<file path="config.mk">
export PLATFORM = asap7
export DESIGN_NAME = alu_share_arbiter
export DESIGN_NICKNAME = d
export VERILOG_FILES = /design/src/rtl/alu_share_arbiter.sv
export SDC_FILE = /design/constraint.sdc
export NUM_CORES = 1
export LEC_CHECK = 0
export BUFFER_PORTS_ARGS = -buffer_cell BUFx2_ASAP7_75t_R
export CAP_MARGIN = 0
export CELL_PAD_IN_SITES_DETAIL_PLACEMENT = 1
export CELL_PAD_IN_SITES_GLOBAL_PLACEMENT = 1
export CORE_MARGIN = 1
export CORE_UTILIZATION = 35
export CORNER = WC
export CTS_CLUSTER_DIAMETER = 8
export DETAILED_ROUTE_END_ITERATION = 8
export GPL_TIMING_DRIVEN = 0
export PLACE_DENSITY = 0.83
export SLEW_MARGIN = 20
export SYNTH_ARGS = -nofsm -noshare
export SYNTH_HDL_FRONTEND = slang
export SYNTH_SLANG_ARGS = --single-unit
</file>
<file path="constraint.sdc">
# times in ps, capacitances in fF
create_clock -name clk -period 600 [get_ports clk]
set_input_delay 60 -clock clk [delete_from_list [all_inputs] [get_ports clk]]
set_output_delay 60 -clock clk [all_outputs]
set_load 5 [all_outputs]
</file>
<file path="src/rtl/alu_share_arbiter.sv">
`default_nettype none
// ============================================================================
// Module   : alu_share_arbiter (with alu_share_pkg)
// Purpose  : Round-robin share of one single-cycle ALU between two cores,
//            with a one-entry writeback buffer per core.
// Revision : 1.0 - initial release
// ============================================================================

package alu_share_pkg;
   typedef enum logic [1:0] {
      ALU_ADD = 2'd0,
      ALU_SUB = 2'd1,
      ALU_AND = 2'd2,
      ALU_XOR = 2'd3
   } alu_op_t;

   typedef struct packed {
      logic [31:0] in1;
      logic [31:0] in2;
      alu_op_t     op;
   } alu_inputs_t;
endpackage

module alu_share_arbiter
   import alu_share_pkg::*;
#(
   parameter int NUM_CORES   = 2,
   parameter int ID_W        = 3,
   parameter int XLEN        = 32,
   parameter int STALL_CNT_W = 16
) (
   input  logic                                    clk,
   input  logic                                    rst,
   input  logic        [NUM_CORES-1:0]             req_valid,
   input  logic        [NUM_CORES-1:0][ID_W-1:0]   req_id,
   input  alu_inputs_t [NUM_CORES-1:0]             req_inputs,
   output logic        [NUM_CORES-1:0]             req_grant,
   output logic                                    alu_possible_issue,
   output logic        [ID_W-1:0]                  alu_id,
   output alu_inputs_t                             alu_inputs,
   input  logic                                    alu_ready,
   input  logic                                    alu_done,
   input  logic        [ID_W-1:0]                  alu_wb_id,
   input  logic        [XLEN-1:0]                  alu_wb_rd,
   output logic        [NUM_CORES-1:0]             wb_valid,
   output logic        [NUM_CORES-1:0][ID_W-1:0]   wb_id,
   output logic        [NUM_CORES-1:0][XLEN-1:0]   wb_rd,
   input  logic        [NUM_CORES-1:0]             wb_ack,
   output logic        [NUM_CORES-1:0][STALL_CNT_W-1:0] stall_cnt
);

   logic                                  r_last_grant;
   logic                                  r_owner;
   logic                                  r_granted;
   logic [NUM_CORES-1:0]                  r_wb_valid;
   logic [NUM_CORES-1:0][ID_W-1:0]        r_wb_id;
   logic [NUM_CORES-1:0][XLEN-1:0]        r_wb_rd;
   logic [NUM_CORES-1:0][STALL_CNT_W-1:0] r_stall_cnt;

   logic [NUM_CORES-1:0]                  w_eligible;
   logic [NUM_CORES-1:0]                  w_grant;
   logic                                  w_sel;

   // A full buffer only blocks issue if it is not being drained this cycle.
   always_comb begin
      w_eligible = req_valid & {NUM_CORES{alu_ready}} & (~r_wb_valid | wb_ack);
      w_grant    = '0;
      w_sel      = 1'b0;
      if (rst) begin
         case (w_eligible)
            2'b01: begin w_grant = 2'b01; w_sel = 1'b0; end
            2'b10: begin w_grant = 2'b10; w_sel = 1'b1; end
            2'b11: begin
               w_sel   = ~r_last_grant;
               w_grant = r_last_grant ? 2'b01 : 2'b10;
            end
            default: begin w_grant = '0; w_sel = 1'b0; end
         endcase
      end
   end

   assign req_grant          = w_grant;
   assign alu_possible_issue = |w_grant;
   assign alu_id             = req_id[w_sel];
   assign alu_inputs         = req_inputs[w_sel];

   always_ff @(posedge clk or negedge rst) begin
      if (!rst) begin
         r_last_grant <= 1'b1;
         r_owner      <= 1'b0;
         r_granted    <= 1'b0;
         r_wb_valid   <= '0;
         r_wb_id      <= '0;
         r_wb_rd      <= '0;
         r_stall_cnt  <= '0;
      end else begin
         r_granted <= |w_grant;
         if (|w_grant) begin
            r_last_grant <= w_sel;
            r_owner      <= w_sel;
         end
         for (int c = 0; c < NUM_CORES; c++) begin
            // A same-cycle capture wins over the ack of the older result.
            if (alu_done && w_grant[c]) begin
               r_wb_valid[c] <= 1'b1;
               r_wb_id[c]    <= alu_wb_id;
               r_wb_rd[c]    <= alu_wb_rd;
            end else if (wb_ack[c]) begin
               r_wb_valid[c] <= 1'b0;
            end
            if (req_valid[c] && !w_grant[c] && (r_stall_cnt[c] != '1)) begin
               r_stall_cnt[c] <= r_stall_cnt[c] + STALL_CNT_W'(1);
            end
         end
      end
   end

   assign wb_valid  = r_wb_valid;
   assign wb_id     = r_wb_id;
   assign wb_rd     = r_wb_rd;
   assign stall_cnt = r_stall_cnt;

   a_done_same_cycle : assert property (@(posedge clk) disable iff (!rst)
      alu_done == alu_possible_issue);
   a_wb_id_match : assert property (@(posedge clk) disable iff (!rst)
      alu_done |-> (alu_wb_id == alu_id));
   a_owner_captured : assert property (@(posedge clk) disable iff (!rst)
      r_granted |-> r_wb_valid[r_owner]);

endmodule
`default_nettype wire

</file>
==> impl_metrics.toml, run 1 <==
[clock_network]
cts_tree = "done"
htreeDepth = 3
numCtsBuffers = 9
clk_latency_ps = 100
clk_path_buf_depth = 2
clock-sinks = 105
cts_root_buf = "BUFx4"
path_clk_slew_ps = 48

[die]
initial_core_util = 0.360
die_y_um = 17.5
io_pins = 357
fp.dieArea_um2 = 305
core_um2 = 233
die_w_um = 17.5
rows = 56

[placed_design]
place.detailed.hpwl_um = 2370
port_buffers = 355
place_congestion = 0.561

[logic_synthesis]
ys_warn_count = 1
syn_area_um2 = 83.7
synth_cells = 634
avgSynthCellArea_um2 = 0.132
synth.distinct_cells = 24
ys_seq_elements = 105
ys_seq_area_frac = 0.475

[worst_setup_path]
cp_num_buf_inv = 4
cp_max_fo = 10
start_kind = "flop"
crit_slowest_cell = "DFFASRHQNx1"
critPathRequiredTime_ps = 540
arrival_ps = 513
rr_endpoint = "stall_cnt[9]"
cpLargestDelayFamily = "buffers and inverters"
r2r_slack_ps = 95
r2r-start = "stall_cnt[0]"
reg2regPathDepth = 7
crit_type = "reg -> out"
critical_path.max_stage_delay_ps = 103
cp-end-kind = "output port"
crit_chain = "OA211x2 -> AO211x2 -> INVx4 -> BUFx12f -> BUFx4f -> AND2x2 -> AO21x1 -> BUFx2"

[timing]
finalSetupTns_ps = 0
drv_slew = 0
tightestPinTransition_ps = 119
rsz0062_at_grt = "false"
relSlewSlack = 0.628
timing_hold_violations_final = 0
fmax_mhz = 1740
finalCriticalPeriod_ps = 573
holdWs_ps = 7.89
skew_ps = 8.42
final-setup-viol-count = 0
post-route-period-util = 0.955

[detailed_routing]
dr.first_iter.drc_count = 125
m2_length_um = 959
drcViolationCount = 0
vias_per_cell = 6.26
firstDrtPassIters = 3
dr_wl_m4_um = 388
wl_m3_um = 1350
drtAntennaViolNets = 0
wl_per_cell_um = 2.32
wl_um = 2940
vias = 7914

[grt]
grt_usage = 0.112
grt-ovfl-total = 0
grt_pass1_vias = 7667
grt_pass1_wl_um = 4250
grt_max_degree = 46

[power]
powerDensity_nw_per_um2 = 4830
leakagePower_nw = 1320
ir_drop_mv = 1.34

[hold_path]
worstHoldPathCells = 3
hold_path_end = "wb_rd[28]"
worstHoldStart = "alu_wb_rd[28]"
hp-class = "in -> reg"

[finish]
drive_above_1_share = 0.491
num-nets-final = 1329
syn_to_final_growth_pct = 48.0
antenna_cells = 0

[flow_run]
max_cap_viol_count = 0

[run_status]
outcome = "finished, final reports clean"
cell usage in the layout (no fill, tap or decap), types with 2 or more instances in the layout:
master        netlist  routed
XNOR2x1             2       2
BUFx2              37     426
AO21x1            140     140
AND3x1             70      70
AND2x2             75      75
XNOR2x2            22      22
INVx1             109     109
NAND2x1             3       3
BUFx3               3       5
OAI21x1            10      10
OR4x1              16      16
OR2x2               4       4
OR3x1              14      14
BUFx4               0       9
TIEHIx1             1     105
AO211x2             2       2
NOR2x1              3       3
DFFASRHQNx1       105     105
INVx4               0       2
OA21x2              2       2
BUFx4f              0       4
BUFx24              0       2
OA211x2             3       3
CKINVDCx5p33        0       2
INVx3               0       2
OR5x1               8       8
synthesized netlist by cell type:
cell	number	area [µm²]
AND2x2	75	6.56
AND3x1	70	6.12
AO211x2	2	0.467
AO21x1	140	12.2
AOI21x1	1	0.117
BUFx2	37	2.70
BUFx3	3	0.262
DFFASRHQNx1	105	39.8
INVx1	109	4.77
INVx2	2	0.117
NAND2x1	3	0.262
NOR2x1	3	0.262
NOR3x1	1	0.160
OA211x2	3	0.350
OA21x2	2	0.204
OAI21x1	10	1.17
OR2x2	4	0.350
OR3x1	14	1.22
OR4x1	16	1.63
OR4x2	1	0.117
OR5x1	8	0.933
TIEHIx1	1	0.0437
XNOR2x1	2	0.350
XNOR2x2	22	3.53
flip-flops by register name, indices dropped and copies added, names as in the netlist:
signal / flops
wb_rd: 64
stall_cnt: 32
wb_id: 6
wb_valid: 2
r_last_grant: 1
logic make-up after synthesis:
kind of cell           Yosys count  share of synthesized area
other                            1                   0.000522
AO/OA/AOI/OAI                  158                      0.174
XOR/XNOR                        24                     0.0463
flip-flops                     105                      0.475
AND/OR/NAND/NOR                195                      0.210
buffers and inverters          151                     0.0937
worst min-delay path: stages:
cell    delay [ps]
BUFx2           25
AND3x1          23
AO21x1          27
cell type report:
type                       instances  area [µm²]
clock inverter                     6       0.991
buffer                            40        3.31
sequential                       105        39.8
fill                            1804         109
multi-input combinational        377        36.1
tie                              105        4.59
timing repair buffer             399        29.9
clock buffer                      10        1.12
tap                              112        3.27
inverter                         111        4.91
per-layer routing:
| layer | up-vias | part of all wire | track usage |
|---|---|---|---|
| M7 | - | 0 | 0 |
| M6 | 0 | 0 | 0 |
| M5 | 4 | 0.082 | 0.0590 |
| M4 | 173 | 0.13 | 0.0451 |
| M3 | 586 | 0.46 | 0.223 |
| M2 | 4173 | 0.33 | 0.224 |
| M1 | 2978 | - | - |
power by group:
group	leakage, nW	switching [mW]	internal, mW
logic	1040	0.176	0.116
registers	244	0.0215	0.195
clock network	28.5	0.0576	0.0318
total	1320	0.255	0.342
metrics by stage:
stage          power [mW]  setup WS (ps)  cells   util  cell area, µm²
6_report            0.599           26.7   1265  0.533             124
3_5_place_dp        0.510          -4.05   1207  0.509             118
2_1_floorplan       0.412            116    738      -            88.3
5_1_grt             0.620           6.34   1265  0.533             124
4_1_cts             0.601           2.44   1250  0.527             123
3_3_place_gp        0.506           -285   1205  0.505             117
worst max-delay path by stage:
stage,start,to,cells past startpoint
finish,wb_valid[0],alu_inputs[60],8
global route,wb_valid[0],alu_inputs[6],7
CTS,wb_valid[0],alu_inputs[31],8
detailed placement,rst,alu_inputs[60],10
global placement,rst,alu_inputs[60],9
floorplan,wb_valid[0],alu_inputs[56],7
repair_timing:
item,4_1_cts,5_1_grt
hold buffers,23,15
setup buffers,4,0
hold endpoints to repair,48,22
endpoints found under the setup margin,70,39
gates cloned,0,0
gates resized for setup,7,9
No activity file was read; power rests on OpenSTA's default activity.
==> run 2, diff against run 1 <==
==> constraint.sdc (replaced) <==
# times in ps, capacitances in fF
create_clock -name clk -period 533 [get_ports clk]
set_input_delay 53.3 -clock clk [delete_from_list [all_inputs] [get_ports clk]]
set_output_delay 53.3 -clock clk [all_outputs]
set_load 5 [all_outputs]
==> impl_metrics.toml, run 2 (synthesized netlist as in run 1, its figures left out) <==
[detailed_routing]
firstDrtPassIters = 4
vias_per_cell = 6.35
wl_per_cell_um = 2.39
dr.first_iter.drc_count = 153
drtAntennaViolNets = 0
drcViolationCount = 0
wl_um = 3050
vias = 8100

[hold_path]
hp-class = "in -> async"

[run_status]
violations = "setup timing"
outcome = "complete, but fails checks"

[timing]
rsz0062_at_grt = "true"
timing_hold_violations_final = 0
tightestPinTransition_ps = 120
finalSetupTns_ps = -241
final-setup-viol-count = 51
setup_ws_ps = -10.4
finalCriticalPeriod_ps = 543
fmax_mhz = 1840
skew_ps = 8.95
relSlewSlack = 0.627
post-route-period-util = 1.02
drv_slew = 0

[worst_setup_path]
cp_max_fo = 7
r2r_slack_ps = 20
arrival_ps = 490
r2r-start = "wb_valid[1]"
reg2regPathDepth = 8
cp-end-kind = "output port"
critPathRequiredTime_ps = 480
rr_endpoint = "wb_rd[29]"
crit_type = "reg -> out"
start_kind = "flop"

[die]
die_w_um = 17.5
core_um2 = 233
io_pins = 357
initial_core_util = 0.360
fp.dieArea_um2 = 305
rows = 56
die_y_um = 17.5

[grt]
grt_usage = 0.116
grt-ovfl-total = 0
grt_max_degree = 46
grt_pass1_vias = 7915
grt_pass1_wl_um = 4410

[placed_design]
place.detailed.hpwl_um = 2370
port_buffers = 355
place_congestion = 0.561
dp.cells = 1207

[clock_network]
clk_path_buf_depth = 2
path_clk_slew_ps = 51
clock-sinks = 105
htreeDepth = 3
numCtsBuffers = 9
cts_root_buf = "BUFx4"
clk_latency_ps = 101
cts_tree = "done"

[power]
ir_drop_mv = 1.54
powerDensity_nw_per_um2 = 5330
leakagePower_nw = 1470

[flow_run]
max_cap_viol_count = 0

[finish]
mostFrequentLayoutCells = "384 x BUFx2, 140 x AO21x1, 109 x INVx1, 105 x DFFASRHQNx1, 105 x TIEHIx1"
antenna_cells = 0
syn_to_final_growth_pct = 53.1
final_common_cell = "BUFx2"
finalNonFillerCells = 1276
num-nets-final = 1340
largest_reg_flops = 64
drive_above_1_share = 0.496
fill_cells = 1794
[run 2: cell types whose count changed in the layout (fill, tap and decap cells not counted), sizes merged]
cell,previous run,this run
BUF,449,460
[run 2: metrics by stage]
stage	hold WS (ps)	power, mW	cell area, µm²	util	setup slack (ps)
finish	11.6	0.684	128	0.551	-10.4
global route	5.63	0.706	128	0.551	-27.2
CTS	8.14	0.685	127	0.548	-16.7
detailed placement	53.8	0.574	118	0.509	-57.7
global placement	77.0	0.569	117	0.505	-339
floorplan	10.5	0.464	88.3	-	55.8
[run 2: per-layer routing]
layer | global-route usage | up-vias | wire length [µm]
M3 | 0.237 | 607 | 1420
M7 | 0 | - | 4
M2 | 0.229 | 4310 | 988
M1 | - | 3001 | -
M4 | 0.0456 | 174 | 391
M6 | 0 | 2 | 0
M5 | 0.0595 | 6 | 235
[run 2: power by group]
part / switching (mW) / internal [mW]
combinational: 0.201 / 0.136
clock: 0.0658 / 0.0358
sequential: 0.0243 / 0.219
[run 2: layout make-up]
class	instances	area, µm²	area share
Multi-Input combinational cell	377	37.5	0.292
Buffer	39	3.98	0.0310
Timing Repair Buffer	411	32.1	0.250
Tap cell	112	3.27	0.0255
Clock inverter	6	0.991	0.00773
Sequential cell	105	39.8	0.310
Clock buffer	10	1.12	0.00875
Tie cell	105	4.59	0.0358
Inverter	111	4.93	0.0384
[run 2: critical path: stages, from the launching register on]
cell         delay, ps
DFFASRHQNx1        103
OA211x2             57
AO211x2             47
INVx4               25
BUFx6f              38
BUFx12f             29
AND2x4              26
AO21x1              24
BUFx3               38
[run 2: how the worst max path moves through the flow]
stage	from	endpoint	slack (ps)	cells after the start
final	wb_valid[0]	alu_inputs[60]	-10	8
after CTS	wb_valid[0]	alu_inputs[65]	-17	7
after global placement	rst	alu_inputs[60]	-339	9
after floorplan	wb_valid[0]	alu_inputs[56]	56	7
after detailed placement	rst	alu_inputs[60]	-58	10
after global routing	wb_valid[0]	alu_inputs[46]	-27	8
[run 2: what timing repair did]
item,in CTS,in global routing
hold endpoints to repair,159,0
endpoints found under the setup margin,86,100
gates cloned,2,3
setup buffers,7,0
gates resized for setup,99,14
hold buffers,42,0
pin swaps,1,1
==> run 3, diff against run 2 <==
--- a/config.mk
+++ b/config.mk
@@ -9,13 +9,13 @@
 export CAP_MARGIN = 0
 export CELL_PAD_IN_SITES_DETAIL_PLACEMENT = 1
 export CELL_PAD_IN_SITES_GLOBAL_PLACEMENT = 1
-export CORE_MARGIN = 1
 export CORE_UTILIZATION = 35
 export CORNER = WC
 export CTS_CLUSTER_DIAMETER = 8
 export DETAILED_ROUTE_END_ITERATION = 8
 export GPL_TIMING_DRIVEN = 0
 export PLACE_DENSITY = 0.83
+export SETUP_SLACK_MARGIN = 15.0
 export SLEW_MARGIN = 20
 export SYNTH_ARGS = -nofsm -noshare
 export SYNTH_HDL_FRONTEND = slang
==> impl_metrics.toml, run 3 (synthesized netlist as in run 1, its figures left out) <==
[timing]
skew_ps = 9.06
fmax_mhz = 1830
drv_slew = 0
tightestPinTransition_ps = 119
relSlewSlack = 0.629
timing_hold_violations_final = 0
holdWs_ps = 12.0
finalSetupTns_ps = -413
rsz0062_at_grt = "true"
post-route-period-util = 1.02
finalCriticalPeriod_ps = 545
final-setup-viol-count = 62
setup_ws_ps = -12.1

[finish]
syn_to_final_growth_pct = 52.6
final_common_cell = "BUFx2"
drive_above_1_share = 0.498
num-nets-final = 1346
fill_cells = 1799
largest_reg_flops = 64
antenna_cells = 0
final_area_um2 = 128
mostFrequentLayoutCells = "383 x BUFx2, 140 x AO21x1, 109 x INVx1, 105 x DFFASRHQNx1, 105 x TIEHIx1"

[clock_network]
clk_latency_ps = 101
cts_root_buf = "BUFx4"
numCtsBuffers = 9
path_clk_slew_ps = 48
clk_path_buf_depth = 2
htreeDepth = 3
clock-sinks = 105
cts_tree = "done"

[die]
initial_core_util = 0.360
die_y_um = 17.5
die_w_um = 17.5
core_um2 = 233
io_pins = 357
rows = 56
fp.dieArea_um2 = 305

[detailed_routing]
vias = 8029
wl_um = 3050
dr_wl_m4_um = 399
drcViolationCount = 0
vias_per_cell = 6.26
firstDrtPassIters = 2
m2_length_um = 986
dr.first_iter.drc_count = 109
wl_per_cell_um = 2.38
drtAntennaViolNets = 0
wl_m3_um = 1420

[grt]
grt_pass1_wl_um = 4390
grt_pass1_vias = 7920
grt_usage = 0.116
grt-ovfl-total = 0
grt_max_degree = 46

[placed_design]
place_congestion = 0.561
postPlaceCellArea_um2 = 118
port_buffers = 355
place.detailed.hpwl_um = 2370
dp_slack_ps = -57.7

[worst_setup_path]
critPathRequiredTime_ps = 480
cp-end-kind = "output port"
start_kind = "flop"
cp_max_fo = 7
crit_chain = "OA211x2 -> AO211x2 -> INVx4 -> BUFx12f -> BUFx6f -> AND2x2 -> AO21x1 -> BUFx3"
critical_path.max_stage_delay_ps = 104
cp_num_buf_inv = 4
arrival_ps = 492
crit_type = "reg -> out"
crit_slowest_cell = "DFFASRHQNx1"
cpLargestDelayFamily = "compound AO/OA/AOI/OAI gates"

[power]
leakagePower_nw = 1450
ir_drop_mv = 1.56
powerDensity_nw_per_um2 = 5350

[flow_run]
max_cap_viol_count = 0

[hold_path]
hp-class = "in -> reg"

[run_status]
outcome = "complete, but fails checks"
violations = "setup timing"
## run 3: cell count changes in the layout (fill, tap and decap cells not counted), moves of 2 or more
cell | previous run | this run
BUFx6f | 5 | 9
AND2x4 | 25 | 9
BUFx12f | 7 | 5
AND2x2 | 50 | 66
BUFx3 | 50 | 54
## run 3: area by class of cell
| class | count | area [µm²] | share of cell area |
|---|---|---|---|
| clock buffers | 10 | 1.12 | 0.00878 |
| inverters | 111 | 4.94 | 0.0387 |
| repair buffers | 416 | 32.3 | 0.253 |
| flip-flops and latches | 105 | 39.8 | 0.311 |
| multi-input cells | 377 | 36.6 | 0.286 |
| clock inverters | 6 | 0.991 | 0.00776 |
| tie cells | 105 | 4.59 | 0.0359 |
| plain buffers | 40 | 4.16 | 0.0325 |
| well taps | 112 | 3.27 | 0.0256 |
## run 3: timing repair
item / 4_1_cts / 5_1_grt
setup endpoints to repair: 100 / 71
pin swaps: 0 / 1
setup buffers: 7 / 3
cloned: 0 / 5
hold buffers: 44 / 0
hold endpoints to repair: 159 / 0
## run 3: worst paths after layout
kind	startpoint	to	slack (ps)	depth (start not counted)
max in group asynchronous	rst	r_last_grant	407	5
worst min-delay path	wb_ack[1]	wb_valid[1]	12	4
worst max register to register	stall_cnt[0]	stall_cnt[9]	31	7
worst min register to register	stall_cnt[15]	stall_cnt[15]	91	1
min in group asynchronous	rst	stall_cnt[29]	13	4
worst max-delay path	wb_valid[0]	alu_inputs[46]	-12	8
## run 3: through the flow
step                      instances  total power [mW]   util
after detailed placement       1207             0.574  0.509
final                          1282             0.684  0.549
after floorplan                 738             0.464      -
after CTS                      1274             0.683  0.541
after global placement         1205             0.569  0.505
after global routing           1282             0.705  0.549
## run 3: where the power goes
| part | internal, mW | switching (mW) | total, mW |
|---|---|---|---|
| clock network | 0.0358 | 0.0657 | 0.102 |
| registers | 0.219 | 0.0245 | 0.244 |
| logic | 0.136 | 0.201 | 0.338 |
| total | 0.391 | 0.291 | 0.684 |
## run 3: metal layers
layer / global-route usage / up-vias / part of all wire
M7: 0 / - / 0.0013
M6: 0 / 2 / 0
M5: 0.0591 / 6 / 0.078
M4: 0.0449 / 172 / 0.13
M3: 0.236 / 608 / 0.47
M2: 0.229 / 4228 / 0.32
M1: - / 3013 / -
## run 3: worst register-to-register path: stages, from the launching register on
cell and delay [ps]:
DFFASRHQNx1 124, OR4x1 80, OR5x1 77, BUFx3 43, NOR2x1 32, BUFx3 46, OR4x1 40, XNOR2x2 37
